File: config.mk
export PLATFORM = asap7
export DESIGN_NAME = ltc2308_emulator
export DESIGN_NICKNAME = d
export VERILOG_FILES = /design/src/rtl/ltc2308_emulator.sv
export SDC_FILE = /design/constraint.sdc
export NUM_CORES = 1
export LEC_CHECK = 0
export ABC_AREA = 1
export BUFFER_PORTS_ARGS = -buffer_cell BUFx2_ASAP7_75t_R
export CELL_PAD_IN_SITES_DETAIL_PLACEMENT = 1
export CELL_PAD_IN_SITES_GLOBAL_PLACEMENT = 2
export CORE_MARGIN = 1
export CORE_UTILIZATION = 40
export CORNER = WC
export DETAILED_ROUTE_END_ITERATION = 10
export PLACE_DENSITY_LB_ADDON = 0.1
export SYNTH_ARGS = -nofsm -noshare
export SYNTH_HDL_FRONTEND = slang
export SYNTH_SLANG_ARGS = --single-unit
File: constraint.sdc
# times in ps, capacitances in fF
create_clock -name clk_clk -period 1675 [get_ports clk_clk]
set_input_delay 335 -clock clk_clk [delete_from_list [all_inputs] [get_ports clk_clk]]
set_output_delay 335 -clock clk_clk [all_outputs]
set_load 5 [all_outputs]
File: src/rtl/ltc2308_emulator.sv
// LTC2308 ADC responder: answers the controller's CONVST/SCK/SDI handshake
// with 12-bit codes derived from a parallel bank of eight channel values.
module ltc2308_emulator #(
  parameter int unsigned CONV_CYCLES = 80,
  parameter int unsigned DATA_BITS   = 12,
  parameter int unsigned CFG_BITS    = 6
) (
  input  logic                     clk_clk,
  input  logic                     reset_reset_n,
  input  logic                     convst,
  input  logic                     sck,
  input  logic                     sdi,
  output logic                     sdo,
  input  logic [8*DATA_BITS-1:0]   ch_data,
  output logic                     busy,
  output logic [CFG_BITS-1:0]      last_cfg,
  output logic [15:0]              frame_count,
  output logic                     protocol_err
);

  localparam int unsigned CNT_W     = $clog2(CONV_CYCLES + 1);
  localparam int unsigned BIT_W     = $clog2(DATA_BITS);
  localparam int unsigned CFG_CNT_W = $clog2(CFG_BITS + 1);
  localparam logic [CFG_BITS-1:0] CFG_RESET = 6'b100010;

  typedef enum logic [1:0] {
    S_IDLE,
    S_CONVERT,
    S_READY,
    S_SHIFT
  } state_t;

  state_t r_state;
  state_t w_state_nxt;

  logic [2:0]            r_convst_sync;
  logic [2:0]            r_sck_sync;
  logic [1:0]            r_sdi_sync;
  logic [CNT_W-1:0]      r_conv_cnt;
  logic [BIT_W-1:0]      r_bit_cnt;
  logic [CFG_CNT_W-1:0]  r_cfg_cnt;
  logic [CFG_BITS-1:0]   r_cfg_sr;
  logic [CFG_BITS-1:0]   r_cfg;
  logic [DATA_BITS-1:0]  r_result;
  logic                  r_sdo;
  logic                  r_busy;
  logic [15:0]           r_frame_count;
  logic                  r_protocol_err;

  logic w_convst_rise;
  logic w_convst_lvl;
  logic w_sck_rise;
  logic w_sck_fall;
  logic w_sdi;
  logic w_conv_done;
  logic w_last_bit;
  logic w_cfg_full;
  logic w_frame_done;
  logic w_abort;
  logic w_start;
  logic w_commit;
  logic w_err;

  logic                  w_sd, w_os, w_s1, w_s0, w_uni;
  logic [2:0]            w_sel;
  logic [DATA_BITS-1:0]  w_ch [8];
  logic [DATA_BITS-1:0]  w_ch_a;
  logic [DATA_BITS-1:0]  w_ch_b;
  logic signed [DATA_BITS:0] w_diff;
  logic [DATA_BITS-1:0]  w_code;

  // Two-flop synchronizers; the third flop on convst/sck provides edge detection.
  always_ff @(posedge clk_clk or negedge reset_reset_n) begin
    if (!reset_reset_n) begin
      r_convst_sync <= '0;
      r_sck_sync    <= '0;
      r_sdi_sync    <= '0;
    end else begin
      r_convst_sync <= {r_convst_sync[1:0], convst};
      r_sck_sync    <= {r_sck_sync[1:0], sck};
      r_sdi_sync    <= {r_sdi_sync[0], sdi};
    end
  end

  assign w_convst_rise = r_convst_sync[1] & ~r_convst_sync[2];
  assign w_convst_lvl  = r_convst_sync[1];
  assign w_sck_rise    = r_sck_sync[1] & ~r_sck_sync[2];
  assign w_sck_fall    = ~r_sck_sync[1] & r_sck_sync[2];
  assign w_sdi         = r_sdi_sync[1];

  assign w_conv_done  = (r_conv_cnt <= CNT_W'(1));
  assign w_last_bit   = (r_bit_cnt == BIT_W'(DATA_BITS - 1));
  assign w_cfg_full   = (r_cfg_cnt == CFG_CNT_W'(CFG_BITS));
  assign w_frame_done = (r_state == S_SHIFT) && !w_convst_rise && w_sck_fall && w_last_bit;
  assign w_abort      = (r_state == S_SHIFT) && w_convst_rise;
  assign w_start      = ((r_state == S_IDLE) && w_convst_rise) || w_abort;
  // A complete config word is committed whether the frame ends normally or is
  // aborted; the restarted conversion then already uses it.
  assign w_commit     = (w_frame_done || w_abort) && w_cfg_full;
  assign w_err        = ((r_state == S_CONVERT) && (w_convst_rise || w_sck_rise || w_sck_fall))
                        || w_abort;

  // State register.
  always_ff @(posedge clk_clk or negedge reset_reset_n) begin
    if (!reset_reset_n) r_state <= S_IDLE;
    else                r_state <= w_state_nxt;
  end

  // Next-state decode.
  always_comb begin
    w_state_nxt = r_state;
    case (r_state)
      S_IDLE:    if (w_convst_rise) w_state_nxt = S_CONVERT;
      S_CONVERT: if (w_conv_done)   w_state_nxt = S_READY;
      S_READY:   if (!w_convst_lvl) w_state_nxt = S_SHIFT;
      S_SHIFT: begin
        if (w_abort)           w_state_nxt = S_CONVERT;
        else if (w_frame_done) w_state_nxt = S_IDLE;
      end
      default:   w_state_nxt = S_IDLE;
    endcase
  end

  // Result code for the config that will be in force at conversion start.
  always_comb begin
    w_sd  = w_commit ? r_cfg_sr[5] : r_cfg[5];
    w_os  = w_commit ? r_cfg_sr[4] : r_cfg[4];
    w_s1  = w_commit ? r_cfg_sr[3] : r_cfg[3];
    w_s0  = w_commit ? r_cfg_sr[2] : r_cfg[2];
    w_uni = w_commit ? r_cfg_sr[1] : r_cfg[1];
    for (int unsigned n = 0; n < 8; n++) begin
      w_ch[n] = ch_data[n*DATA_BITS +: DATA_BITS];
    end
    w_sel  = {w_s1, w_s0, w_os};
    w_ch_a = w_ch[w_sel];
    w_ch_b = w_ch[w_sel ^ 3'b001];
    w_diff = $signed({1'b0, w_ch_a}) - $signed({1'b0, w_ch_b});
    w_code = '0;
    if (w_sd) begin
      w_code = w_uni ? w_ch_a : {~w_ch_a[DATA_BITS-1], w_ch_a[DATA_BITS-2:0]};
    end else if (w_uni) begin
      w_code = w_diff[DATA_BITS] ? '0 : w_diff[DATA_BITS-1:0];
    end else if (w_diff[DATA_BITS] != w_diff[DATA_BITS-1]) begin
      // Sign and top bit disagree: saturate to the signed range.
      w_code = {w_diff[DATA_BITS], {(DATA_BITS-1){~w_diff[DATA_BITS]}}};
    end else begin
      w_code = w_diff[DATA_BITS-1:0];
    end
  end

  // Conversion timer, serial shifting, config capture and status outputs.
  always_ff @(posedge clk_clk or negedge reset_reset_n) begin
    if (!reset_reset_n) begin
      r_conv_cnt     <= '0;
      r_bit_cnt      <= '0;
      r_cfg_cnt      <= '0;
      r_cfg_sr       <= '0;
      r_cfg          <= CFG_RESET;
      r_result       <= '0;
      r_sdo          <= 1'b0;
      r_busy         <= 1'b0;
      r_frame_count  <= '0;
      r_protocol_err <= 1'b0;
    end else begin
      r_protocol_err <= w_err;
      if (w_commit) r_cfg <= r_cfg_sr;
      if (w_start) begin
        r_result   <= w_code;
        r_conv_cnt <= CNT_W'(CONV_CYCLES);
        r_busy     <= 1'b1;
        r_sdo      <= 1'b0;
      end else begin
        case (r_state)
          S_CONVERT: begin
            r_sdo <= 1'b0;
            if (w_conv_done) begin
              r_busy     <= 1'b0;
              r_conv_cnt <= '0;
            end else begin
              r_conv_cnt <= r_conv_cnt - CNT_W'(1);
            end
          end
          S_READY: begin
            if (!w_convst_lvl) begin
              r_sdo     <= r_result[DATA_BITS-1];
              r_bit_cnt <= '0;
              r_cfg_cnt <= '0;
            end
          end
          S_SHIFT: begin
            if (w_sck_rise && (r_cfg_cnt < CFG_CNT_W'(CFG_BITS))) begin
              r_cfg_sr  <= {r_cfg_sr[CFG_BITS-2:0], w_sdi};
              r_cfg_cnt <= r_cfg_cnt + CFG_CNT_W'(1);
            end
            if (w_sck_fall) begin
              if (w_last_bit) begin
                r_sdo         <= 1'b0;
                r_frame_count <= r_frame_count + 16'd1;
              end else begin
                r_sdo     <= r_result[DATA_BITS-2];
                r_result  <= r_result << 1;
                r_bit_cnt <= r_bit_cnt + BIT_W'(1);
              end
            end
          end
          default: r_sdo <= 1'b0;
        endcase
      end
    end
  end

  assign sdo          = r_sdo;
  assign busy         = r_busy;
  assign last_cfg     = r_cfg;
  assign frame_count  = r_frame_count;
  assign protocol_err = r_protocol_err;

endmodule

# Word level (Yosys, flattened, before mapping)
# Cells that the tools add are included.
totals:
  input_bits: 101
  out_inout_bits: 25
  ff_bits: 67
op_classes:
  n_reduce_logical: 28
  n_eq_ne: 16
  mux: 44
  addsub: 5
  n_lt_le_gt_ge: 4
  bitwise: 12
ops:
  columns: ["operator", "n"]
  rows:
  - ["$mux W12", 13]
  - ["$bmux W12 S3", 2]
  - ["$mux W7", 3]
  - ["$add A16 B1 Y16 const B", 1]
  - ["$sub A12 B12 Y13", 1]
  - ["$mux W1", 12]
  - ["$mux W4", 3]
  - ["$reduce_and A4 Y1", 3]
  - ["$mux W2", 5]
  - ["$ne A2 B2 Y1 const B", 5]
  - ["$reduce_bool A2 Y1", 5]
  - ["$ne A3 B3 Y1 const B", 3]
  - ["$ge A4 B4 Y1 const B", 2]
  - ["$logic_and A1 B1 Y1", 8]
  - ["$not A3 Y4", 2]
  - ["$pmux W2 S4", 1]
  - ["$pmux W4 S2", 1]
  - ["$le A7 B1 Y1 const B", 1]
  - ["$not A1 Y1", 7]
  - ["$sub A7 B1 Y7 const B", 1]
  - ["$mux W3", 2]
  - ["$pmux W3 S2", 1]
  - ["$reduce_and A3 Y1", 2]
  - ["$logic_or A1 B1 Y1", 5]
  - ["other kinds (15)", 20]

# Logic depth before layout (Yosys ltp)
# Gate-level depths: netlist of the first run.
depth:
  ltp_word: 20
  depth_mapped: 24
  ltp_nobuf: 21

# Worst setup path after synthesis of the first run
# Ideal clock, no wire load.
synth_path:
  path_type: "reg2reg"
  start: "register r_state[0]"
  end: "register r_result[6]"
  stages_incl_launch_ff: 22
  slack_ps: 705.6
  setup_time_ps: 36.4
  arrival_time_ps: 933.0
  n_path_buf: 3
  period_less_slack_ps: 969.4
  path_cell_list: "DFFASRHQNx1 > NOR2x1 > NAND2x1 > OAI21x1 > NAND3x1 > BUFx2 > BUFx2 > AOI21x1 > OAI21x1 > AOI21x1 > NOR2x1 > INVx1 > FAx1 > NAND2x1 > AOI21x1 > AOI21x1 > OAI21x1 > BUFx6f > OAI21x1 > OAI21x1 > AOI21x1 > OAI21x1"
synth_between:
  elab_chain_len: 18
synth_rtl:
  columns: ["item", "line", "source"]
  rows:
  - ["start: declaration", "33", "state_t r_state;"]
  - ["start signal: assignment", "106", "else r_state <= w_state_nxt;"]
  - ["$eq A2 B2 Y1", "94, 95, 173", null]
  - ["$logic_and A1 B1 Y1 (3 in a row)", "94", "assign w_frame_done = (r_state == S_SHIFT) && !w_convst_rise && w_sck_fall && w_last_bit;"]
  - ["$logic_or A1 B1 Y1", "99", "assign w_commit = (w_frame_done || w_abort) && w_cfg_full;"]
  - ["$logic_and A1 B1 Y1", "99", null]
  - ["$mux W1", "127", "w_os = w_commit ? r_cfg_sr[4] : r_cfg[4];"]
  - ["$not A1 Y1 (no source line)", null, null]
  - ["$not A3 Y4 (not written as such)", "136", "w_ch_b = w_ch[w_sel ^ 3'b001];"]
  - ["$bmux W12 S3", "136", null]
  - ["$mux W12 (not written as such) (2 in a row)", "136", null]
  - ["$sub A12 B12 Y13", "137", "w_diff = $signed({1'b0, w_ch_a}) - $signed({1'b0, w_ch_b});"]
  - ["$ne A1 B1 Y1 / $not A1 Y1 (equally long branches)", "143, 145", null]
  - ["$mux W12", "143", "end else if (w_diff[DATA_BITS] != w_diff[DATA_BITS-1]) begin"]
  - ["$mux W12", "141", "end else if (w_uni) begin"]
  - ["$mux W12", "139", "if (w_sd) begin"]
  - ["$mux W12", "167", "if (w_start) begin"]
  - ["end signal: assignment", "168", "r_result <= w_code;"]
  - ["end signal: assignment", "201", "r_result <= r_result << 1;"]
  - ["end: declaration", "44", "logic [DATA_BITS-1:0] r_result;"]
# Several ways; a longest one is shown, not always the timed one. The select of a mux whose other input is x is not followed.
# A chain may end at the register's enable or synchronous reset.

# Worst setup path after layout of the first run
layout_path:
  start: "register r_state[0]"
  end: "register r_result[11]"
layout_between:
  elab_chain_len: 18
layout_rtl:
  columns: ["item", "line"]
  rows:
  - ["$eq A2 B2 Y1", "94, 95, 173"]
  - ["$logic_and A1 B1 Y1 (3 in a row)", "94"]
  - ["$logic_or A1 B1 Y1", "99"]
  - ["$logic_and A1 B1 Y1", "99"]
  - ["$mux W1", "127"]
  - ["$not A1 Y1 (no source line)", null]
  - ["$not A3 Y4 (not written as such)", "136"]
  - ["$bmux W12 S3", "136"]
  - ["$mux W12 (not written as such) (2 in a row)", "136"]
  - ["$sub A12 B12 Y13", "137"]
  - ["$ne A1 B1 Y1", "143"]
  - ["$mux W12", "143"]
  - ["$mux W12", "141"]
  - ["$mux W12", "139"]
  - ["$mux W12", "167"]
# Several ways; a longest one is shown, not always the timed one. The select of a mux whose other input is x is not followed.

==> results of run 1 <==
-- state kept, by name, summed over array words and instances (netlist names) --
| name | flops |
|---|---|
| frame_count | 16 |
| r_result | 12 |
| r_conv_cnt | 7 |
| last_cfg | 6 |
| r_cfg_sr | 6 |
| r_bit_cnt | 4 |
| r_cfg_cnt | 3 |
| r_convst_sync | 3 |
| r_sck_sync | 3 |
| r_sdi_sync | 2 |
| r_state | 2 |
| busy | 1 |
| protocol_err | 1 |
| sdo | 1 |
-- metrics by stage --
step	instances	area (um2)	total power, W
2_1_floorplan	1145	125	0.000118
5_1_grt	1363	135	0.000167
3_3_place_gp	1347	133	0.000130
6_report	1363	135	0.000159
4_1_cts	1363	135	0.000161
3_5_place_dp	1347	133	0.000130
-- cell usage after synthesis, drive strengths merged --
cell type / count / area [um2]
AOI21: 245 / 28.6
INV: 206 / 9.21
OAI21: 148 / 17.3
NOR2: 93 / 8.37
NAND2: 79 / 7.26
DFFASRHQN: 67 / 25.4
BUF: 64 / 6.01
AO21: 62 / 5.42
XOR2: 34 / 5.45
OA21: 21 / 2.14
AND2: 18 / 1.57
AND3: 13 / 1.14
XNOR2: 6 / 0.962
NOR3: 5 / 0.802
AO32: 3 / 0.350
OR3: 3 / 0.262
MAJ: 2 / 0.262
NAND3: 2 / 0.321
AND4: 1 / 0.102
AND5: 1 / 0.117
AO221: 1 / 0.146
AO22: 1 / 0.131
AOI22: 1 / 0.146
FA: 1 / 0.204
OR4: 1 / 0.102
TIEHI: 1 / 0.0437
-- worst paths after layout --
path | to | startpoint | slack [ps] | cells past startpoint
setup reg to reg | r_result[11] | r_state[0] | 405 | 22
setup / recovery | r_result[11] | r_state[0] | 405 | 22
max in group asynchronous | last_cfg[3] | reset_reset_n | 1221 | 2
min in group asynchronous | r_conv_cnt[0] | reset_reset_n | 274 | 1
hold reg to reg | r_sck_sync[1] | r_sck_sync[0] | 65 | 1
hold / removal | r_sck_sync[1] | r_sck_sync[0] | 65 | 1
-- placed cells by master, fill, tap and decap left out, drive strengths merged --
| master | Yosys | final |
|---|---|---|
| AND3 | 13 | 13 |
| NAND2 | 79 | 79 |
| AND2 | 18 | 18 |
| INV | 206 | 207 |
| XNOR2 | 6 | 6 |
| AOI22 | 1 | 1 |
| OAI21 | 148 | 148 |
| AND4 | 1 | 1 |
| NOR2 | 93 | 93 |
| AO221 | 1 | 1 |
| NAND3 | 2 | 2 |
| BUF | 64 | 153 |
| AOI21 | 245 | 245 |
| AO21 | 62 | 62 |
| DFFASRHQN | 67 | 67 |
| OR4 | 1 | 1 |
| FA | 1 | 1 |
| NOR3 | 5 | 5 |
| AO22 | 1 | 1 |
| MAJ | 2 | 2 |
| AND5 | 1 | 1 |
| OR3 | 3 | 3 |
| AO32 | 3 | 3 |
| OA21 | 21 | 21 |
| XOR2 | 34 | 34 |
| TIEHI | 1 | 67 |
-- metal layers --
metal	GRT usage (%)	vias up
M6	0	0
M4	1.74	75
M5	1.98	0
M3	17.8	278
M1	-	3726
M2	21.0	5109
M7	0	-
-- cell families (layout without fill, tap and decap cells) --
logic type               Yosys count  count (layout)  synth area share (%)
buffers and inverters            270             360                  12.5
flip-flops                        67              67                  20.9
AND/OR/NAND/NOR                  216             216                  16.5
XOR/XNOR                          40              40                  5.27
other                              1              67                0.0359
AO/OA/AOI/OAI                    482             482                  44.5
adder cells (fa/ha/maj)            3               3                 0.383
-- cell type report --
cell class / count / area [um2] / area share (%)
Sequential cell: 67 / 25.4 / 18.8
Tap cell: 128 / 3.73 / 2.77
Clock inverter: 1 / 0.0875 / 0.0649
Clock buffer: 15 / 2.01 / 1.49
Inverter: 206 / 9.21 / 6.83
Tie cell: 67 / 2.93 / 2.17
Multi-Input combinational cell: 741 / 81.1 / 60.1
Timing Repair Buffer: 138 / 10.4 / 7.70
-- worst max-delay path: cells and delay by family (launching register included) --
kind                   cells  cell delay (ps)
flip-flops                 1              127
AO/OA/AOI/OAI              9              411
AND/OR/NAND/NOR            8              378
buffers and inverters      5              297
-- power by group through the flow --
stage / Combinational, W / Clock [W] / Sequential, W
floorplan: 0.0000703 / 0 / 0.0000478
global placement: 0.0000809 / 0 / 0.0000487
detailed placement: 0.0000813 / 0 / 0.0000487
CTS: 0.0000815 / 0.0000315 / 0.0000481
global route: 0.0000860 / 0.0000327 / 0.0000486
finish: 0.0000807 / 0.0000308 / 0.0000480
==> results by group, run 1 <==
STA
  – Clock skew: roughly 6.5 ps
  – Count of final setup violators: 0
  – Final period demand of the worst path: approximately 1300 ps
  – Worst hold slack after final layout: 64.9 ps
  – Max Clock Freq: roughly 790 MHz
  – Least-Margin Pin Slew: 313 ps
  – Final-report max-slew violation count: 0
  – Final period util: 75.8%
  – RSZ-0062 raised after global routing: false
  – Total Neg Setup Slack: 0 ps
  – Minimum setup slack in the final design: 405 ps
  – Hold violation total from the final report: 0
  – Worst max-slew margin expressed relative to the limit: 2.04%

Power
  – Cell-internal power: 0.0000932 W
  – Sw power: 0.0000648 W
  – Total leakage power: around 1400 nW
  – Relative contribution of sequential cells to total power: 30.1%
  – Fraction of power consumed by combinational cells: 50.6%
  – VDD IR max: 0.000452 V
  – PwrDens: 1180 nW/um2
  – Clock share of power: 19.3%
  – Net Sw Frac: 40.7%

Die
  – Die height: 19.4 um
  – Initial Util: 40.5%
  – Die ar.: 378 um2
  – Horizontal die dimension: 19.4 um
  – Count of standard-cell rows: 64
  – Area inside the core boundary: 300 um2
  – Number of placed I/O pins: 126

Detailed routing
  – M3 wirelength from detailed routing: 1320 um
  – Highest routed metal layer: M5
  – Final WL: 2670 um
  – Routed M2 length: 1150 um
  – Count of TritonRoute iterations in the first routing pass: 4
  – M4 Routed Length: approximately 130 um
  – Avg WL per Cell: 1.96 um
  – Routed via count divided by cell count: 6.74
  – Initial DRC Count: ~120
  – Post-route antenna net violation count: 0
  – DRC violation count after routing: 0
  – Detailed-route via count: 9188

Place
  – Place WS: around 410 ps
  – Last weighted congestion value of the routability-driven placer: 0.542
  – Half-perimeter wire length after detailed placement: approximately 2100 um
  – Count of input and output buffers: 125

Clock tree
  – Clock tree from TritonCTS: done
  – Buffer type at the clock tree root: BUFx4
  – Number of instances resized during post-cts repair: 0
  – Number of buffers created by CTS: 9
  – Number of sinks driven by the clock tree: 67
  – Post-CTS repair timing setup buffer count: 0
  – Clock transition at path regs: 32 ps
  – Insertion delay to the later sink of the worst-skew pair: 91 ps
  – Hold bufs inserted after CTS: 0
  – Clk buf depth: 2
  – CTS H-tree depth: 3

Setup path
  – Worst-path fanout max: 30
  – Delay of the slowest cell on the worst path: 137 ps
  – Crit start category: register
  – Critical path, cell by cell: INVx2, NAND2x2, NOR2x1, AOI21x1, NOR2x2, NAND2x2, AND2x2, BUFx3, OAI21x1, INVx1, OAI21x1, NAND2x2, NAND2x2, INVx1, NOR2x1, AOI21x1, AOI21x1, OAI21x1, INVx2, OAI21x1, AOI21x1, OAI21x1
  – Most repeated library cell on the critical path: OAI21x1
  – Master of the slowest instance on the critical path: BUFx3
  – Endpoint arrival time on the critical path: 1333 ps
  – Data required, critical path: 1738 ps
  – Type of the worst setup path: register to register
  – Critical path endpoint category: register

Yosys
  – Warnings, synthesis: 1
  – Sequential area share after synthesis: 20.9%
  – Netlist cell types: 35
  – Avg Cell Area, Syn: 0.113 um2
  – Number of storage elements in the synthesis netlist: 67
  – Synth Cell Area: 122 um2
  – Post-synthesis cell count: 1079

Worst hold path
  – Path category of the worst min-delay check: register to register

Cells and area
  – Fill count: 2203
  – Share of the core filled with cells in the final layout: between 40% and 50%
  – Antenna diode count: 0
  – Number of nets in the final layout: ~1300
  – Share of final-layout standard cells stronger than drive strength 1: about a fifth
  – Area overhead of the layout relative to synthesis: 10.8%

GRT
  – Overall track demand over capacity in global routing: 8.78%
  – Maximum number of pins on one net before global-route repair: 80
  – Vias in the first global route: 9009
  – Global-route wire length before repair: around 4400 um
  – Overall overflow remaining after global route: 0

Run status
  – Result of the run: finished clean

Job
  – Maximum Capacitance Violations: 0
No activity file was read; power rests on OpenSTA's default activity.
==> run 2: changes to the inputs <==
Settings changed: ABC_AREA 1 to 0, CORE_UTILIZATION 40 to 35.
Clock period 1675 ps to 1020 ps, I/O delays scaled along.
==> results by group, run 2 <==
Run status
  – Result of the run: finished clean

Clock tree
  – Insertion delay to the later sink of the worst-skew pair: 95 ps
  – Number of buffers created by CTS: 9
  – Clock tree from TritonCTS: done
  – Buffer type at the clock tree root: BUFx4
  – CTS H-tree depth: 3
  – Hold bufs inserted after CTS: 0
  – Clock transition at path regs: just under 40 ps
  – Clk buf depth: 2
  – Number of sinks driven by the clock tree: 67

Detailed routing
  – Initial DRC Count: 242
  – Detailed-route via count: 9354
  – M3 wirelength from detailed routing: 1510 um
  – Routed M2 length: approximately 1300 um
  – Highest routed metal layer: M5
  – Avg WL per Cell: 2.74 um
  – M4 Routed Length: 254 um
  – Routed via count divided by cell count: roughly 8
  – DRC violation count after routing: 0
  – Final WL: about 3200 um
  – Count of TritonRoute iterations in the first routing pass: 4
  – Post-route antenna net violation count: 0

GRT
  – Maximum number of pins on one net before global-route repair: 37
  – Global-route wire length before repair: 4750 um
  – Overall overflow remaining after global route: 0
  – Overall track demand over capacity in global routing: 9.71%
  – Vias in the first global route: between 8000 and 9000

Yosys
  – Number of storage elements in the synthesis netlist: 67
  – Top cells by area, synth: DFFASRHQNx1 (24%), AOI221x1 (7.2%), OA31x2 (6.1%), AND2x2 (5.6%), AO221x1 (5.0%)
  – Sequential area share after synthesis: 23.6%
  – Flip-flop cell with the highest count after synthesis: DFFASRHQNx1
  – Post-synthesis cell count: ~800
  – Avg Cell Area, Syn: 0.135 um2
  – Top cell types by occurrence after synthesis: AND2x2 (69), DFFASRHQNx1 (67), INVx1 (53)
  – Ys async rst share: 100%
  – Cell type with the highest aggregate area in the netlist: DFFASRHQNx1
  – Warnings, synthesis: 1
  – Synth Cell Area: 108 um2
  – Fraction of post-synthesis cell area in the top cell type by area: a little under a quarter
  – Most common cell in the netlist: AND2x2
  – Netlist cell types: 44

Setup path
  – Endpoint arrival time on the critical path: roughly 1100 ps
  – Critical path endpoint category: register
  – Endpoint of the most critical setup path: r_result[1]
  – Data required, critical path: 1083 ps
  – Reg-to-reg critical path startpoint: r_state[0]
  – Type of the worst setup path: register to register
  – Crit. Startpoint: r_state[0]
  – Length in cells of the worst reg-to-reg path: 17
  – Crit start category: register
  – Worst-path fanout max: 6
  – R2R Path End: r_result[1]
  – FF-to-FF setup slack: 8 ps

Cells and area
  – Multi-input gate area: 74.1 um2
  – Commonest non-fill, non-tap cells in the layout: BUFx2 (189), AND2x2 (69), DFFASRHQNx1 (67), TIEHIx1 (67), INVx1 (52)
  – Area overhead of the layout relative to synthesis: 19.6%
  – Cell area after layout: 129 um2
  – Share of the core filled with cells in the final layout: 42.5%
  – Flip-flop count of the largest register, all copies and words added: 16
  – Number of nets in the final layout: 1126
  – Antenna diode count: 0
  – Footprint of the flip-flops and latches: 25.4 um2
  – Fill count: 1955
  – Share of final-layout standard cells stronger than drive strength 1: 48.2%
  – Leading cell type in the layout, fill and taps excluded: BUFx2

STA
  – Count of final setup violators: 0
  – Max Clock Freq: 988 MHz
  – Final period util: 99.3%
  – Worst max-slew margin expressed relative to the limit: 28.8%
  – Hold violation total from the final report: 0
  – Minimum setup slack in the final design: 7.63 ps
  – Final period demand of the worst path: 1012 ps
  – Clock skew: 7.32 ps
  – Total Neg Setup Slack: 0 ps
  – Least-Margin Pin Slew: 228 ps
  – Final-report max-slew violation count: 0
  – RSZ-0062 raised after global routing: true

Power
  – Final Total Pwr: roughly 0.00024 W
  – VDD IR max: 0.000818 V
  – PwrDens: 1870 nW/um2
  – Total leakage power: ~1400 nW

Worst hold path
  – Path category of the worst min-delay check: register to register

Die
  – Area inside the core boundary: between 300 and 400 um2
  – Number of placed I/O pins: 126
  – Count of standard-cell rows: 64
  – Die height: ~20 um
  – Die ar.: 381 um2
  – Horizontal die dimension: around 20 um
  – Initial Util: 35.6%

Job
  – Maximum Capacitance Violations: 0

Place
  – Half-perimeter wire length after detailed placement: 2490 um
  – Area after detailed placement: ~120 um2
  – Count of input and output buffers: 125
  – Place WS: -6.11 ps
  – Last weighted congestion value of the routability-driven placer: around 0.58
[run 2: changes by cell type after synthesis, sizes merged, moves of 27 or more]
cell    change
INV       -151
AO221      +36
OA31       +30
XOR2       -27
OAI21     -123
AOI21     -216
OA211      +28
AND2       +51
NAND2      -40
AOI221     +38
NOR2       -79
[run 2: routing by layer]
layer,GRT usage (%),vias up
M5,2.24,0
M4,2.10,95
M1,-,3394
M3,19.4,587
M7,0,-
M6,0,0
M2,23.4,5278
[run 2: layout make-up]
type	count	area share [%]
clock buffer	9	0.715
clock inverter	7	0.896
inverter	55	1.93
multi-input combinational	604	57.6
sequential	67	19.8
tap	128	2.90
tie	67	2.28
timing repair buffer	220	13.9
[run 2: cell families (layout without fill, tap and decap cells)]
| family | after synthesis | after routing | synth area share [%] |
|---|---|---|---|
| xor+xnor | 27 | 27 | 4.03 |
| other cells | 1 | 67 | 0.0407 |
| simple gates | 255 | 255 | 21.9 |
| buf+inv | 123 | 291 | 7.57 |
| flops | 67 | 67 | 23.6 |
| compound gates | 314 | 314 | 41.8 |
| fa+ha+maj | 8 | 8 | 1.04 |
[run 2: through the flow]
stage          instances  hold slack (ps)
2_1_floorplan        861             67.2
3_3_place_gp        1124             67.4
3_5_place_dp        1124             68.4
4_1_cts             1140             64.7
5_1_grt             1157             65.3
6_report            1157             64.1
[run 2: what timing repair did]
action	4_1_cts	5_1_grt
pin swaps	0	18
hold endpoints to repair	0	0
cloned	0	2
endpoints found under the setup margin	3	11
setup buffers	0	15
resized for setup	2	27
[run 2: worst min path at each step]
stage / start / endpoint / slack (ps) / cells after the start
after detailed placement: r_convst_sync[0] / r_convst_sync[1] / 68 / 1
final: r_sck_sync[0] / r_sck_sync[1] / 64 / 1
after CTS: r_sck_sync[0] / r_sck_sync[1] / 65 / 1
after global routing: r_sck_sync[0] / r_sck_sync[1] / 65 / 1
after global placement: r_sck_sync[0] / r_sck_sync[1] / 67 / 1
after floorplan: r_convst_sync[0] / r_convst_sync[1] / 67 / 1
[run 2: power breakdown]
part,leakage [nW],internal (W),switching (W)
sequential,145,0.0000681,0.0000116
combinational,1270,0.0000576,0.0000581
clock,27.2,0.0000162,0.0000273
total,1450,0.000142,0.0000970
[run 2: critical path, stage by stage, from the launching register on]
cell and delay [ps]:
DFFASRHQNx1 104, OR2x2 48, OR3x1 62, OA211x2 72, OR3x2 70, INVx4 30, BUFx12f 33, NAND2x1 12
AO33x2 62, AO221x1 68, MAJx2 52, OA211x2 53, AO21x1 44, AO22x2 45, OR4x1 80, OA21x2 55
OA211x2 61, AOI211x1 23
==> run 3: changes to the inputs <==
Settings changed: CORE_ASPECT_RATIO set to 0.5.
==> results by group, run 3 (synthesized netlist as in run 2, its figures left out) <==
Run status
  – Result of the run: finished clean

Die
  – Number of placed I/O pins: 126
  – Area inside the core boundary: 300 um2
  – Horizontal die dimension: between 20 and 30 um
  – Die height: around 14 um
  – Count of standard-cell rows: 45
  – Die ar.: 386 um2
  – Initial Util: 35.8%

Setup path
  – Dominant delay contributor by cell family on the critical path: compound AO/OA/AOI/OAI gates
  – Most repeated library cell on the critical path: OA211x2
  – Critical path endpoint category: register
  – Master of the slowest instance on the critical path: DFFASRHQNx1
  – Worst-path fanout max: 6
  – Crit path depth: 17
  – Data required, critical path: 1063 ps
  – Type of the worst setup path: register to register
  – Delay of the slowest cell on the worst path: 98 ps
  – Length in cells of the worst reg-to-reg path: 17
  – Crit start category: register
  – Buffers and inverters on the worst path: 2
  – Critical path, cell by cell: OR2x2, OR3x1, OA211x2, OR3x2, BUFx6f, BUFx12f, AO221x1, OA211x2, OA211x2, MAJx2, OA211x2, AO21x1, AO22x2, OR4x1, OA21x2, OA211x2, AOI211x1
  – Endpoint arrival time on the critical path: 1052 ps

STA
  – Hold violation total from the final report: 0
  – Least-Margin Pin Slew: about 240 ps
  – Worst max-slew margin expressed relative to the limit: 25.4%
  – Final period demand of the worst path: 1009 ps
  – RSZ-0062 raised after global routing: true
  – Final period util: 98.9%
  – Max Clock Freq: between 900 and 1000 MHz
  – Clock skew: 3.81 ps
  – Count of final setup violators: 0
  – Worst hold slack after final layout: 67.2 ps
  – Final-report max-slew violation count: 0

Clock tree
  – Buffer type at the clock tree root: BUFx8
  – Clock tree from TritonCTS: done
  – Clock transition at path regs: ~20 ps
  – Number of buffers created by CTS: 9
  – Hold bufs inserted after CTS: 0
  – Insertion delay to the later sink of the worst-skew pair: roughly 75 ps
  – Clk buf depth: 2
  – CTS H-tree depth: 3
  – Number of sinks driven by the clock tree: 67

Cells and area
  – Area overhead of the layout relative to synthesis: 21.8%
  – Commonest non-fill, non-tap cells in the layout: BUFx2 (208), AND2x2 (68), DFFASRHQNx1 (67), TIEHIx1 (67), INVx1 (53)
  – Flip-flop count of the largest register, all copies and words added: 16
  – Share of final-layout standard cells stronger than drive strength 1: 50.2%
  – Leading cell type in the layout, fill and taps excluded: BUFx2
  – Filler-free cell count of the finished design: 1149
  – Number of nets in the final layout: between 1000 and 1500
  – Antenna diode count: 0

Place
  – Count of input and output buffers: between 100 and 150
  – Number of placed instances, taps included: 1105
  – Half-perimeter wire length after detailed placement: 2480 um
  – Last weighted congestion value of the routability-driven placer: 0.562

Detailed routing
  – Detailed-route via count: 9375
  – Initial DRC Count: about 220
  – Final WL: 3150 um
  – DRC violation count after routing: 0
  – Avg WL per Cell: 2.74 um
  – Routed via count divided by cell count: 8.16
  – Count of TritonRoute iterations in the first routing pass: 6
  – Post-route antenna net violation count: 0

GRT
  – Vias in the first global route: 8652
  – Global-route wire length before repair: 4690 um
  – Overall overflow remaining after global route: 0
  – Maximum number of pins on one net before global-route repair: 35
  – Overall track demand over capacity in global routing: 9.60%

Power
  – Final Total Pwr: between 0.0002 and 0.00025 W
  – Total leakage power: roughly 1600 nW
  – VDD IR max: 0.000643 V
  – PwrDens: roughly 1900 nW/um2

Job
  – Maximum Capacitance Violations: 0

Worst hold path
  – Worst Hold Depth: 1
  – Path category of the worst min-delay check: register to register
## run 3: power breakdown
group	switching [W]	internal, W
clock	0.0000203	0.0000281
sequential	0.0000109	0.0000686
combinational	0.0000577	0.0000588
## run 3: per-stage QoR
stage               area, um2  setup TNS (ps)  util (%)  worst slack [ps]
floorplan                 110           -55.2         -             -27.3
global placement          125               0      41.6              6.54
detailed placement        125           -4.77      41.6             -4.77
CTS                       127               0      42.3             0.415
global route              131           -32.5      43.6             -21.2
finish                    131               0      43.6              11.0
## run 3: cell type report
class / instances / area, um2
Fill cell: 1949 / 170
Multi-Input combinational cell: 604 / 74.4
Sequential cell: 67 / 25.4
Timing Repair Buffer: 253 / 21.2
Tie cell: 67 / 2.93
Tap cell: 90 / 2.62
Inverter: 55 / 2.46
Clock buffer: 13 / 1.97
## run 3: final timing paths
path	startpoint	to	slack, ps
min	r_convst_sync[0]	r_convst_sync[1]	67
min in group asynchronous	reset_reset_n	r_sck_sync[0]	146
min reg2reg	r_convst_sync[0]	r_convst_sync[1]	67
max reg2reg	r_state[1]	r_result[1]	11
max	r_state[1]	r_result[1]	11
max in group asynchronous	reset_reset_n	r_conv_cnt[4]	680
## run 3: what timing repair did
item,4_1_cts,5_1_grt
pin swaps,0,30
setup buffers,0,29
setup endpoints to repair,1,12
gates cloned,0,2
resized for setup,3,35
## run 3: worst register-to-register path: stages (launching register included)
cell         delay, ps
DFFASRHQNx1         98
OR2x2               49
OR3x1               57
OA211x2             71
OR3x2               69
BUFx6f              40
BUFx12f             30
AO221x1             51
OA211x2             57
OA211x2             52
MAJx2               45
OA211x2             48
AO21x1              44
AO22x2              46
OR4x1               79
OA21x2              58
OA211x2             59
AOI211x1            23
## run 3: per-layer routing
| layer | share of wire (%) | wire (um) | vias to the layer above | GRT usage (%) |
|---|---|---|---|---|
| M5 | 3.0 | 95 | 0 | 2.42 |
| M4 | 8.8 | 277 | 106 | 2.21 |
| M1 | - | - | 3457 | - |
| M2 | 42 | 1310 | 5296 | 23.8 |
| M7 | 0 | 0 | - | 0 |
| M6 | 0 | 0 | 0 | 0 |
| M3 | 47 | 1470 | 516 | 18.3 |
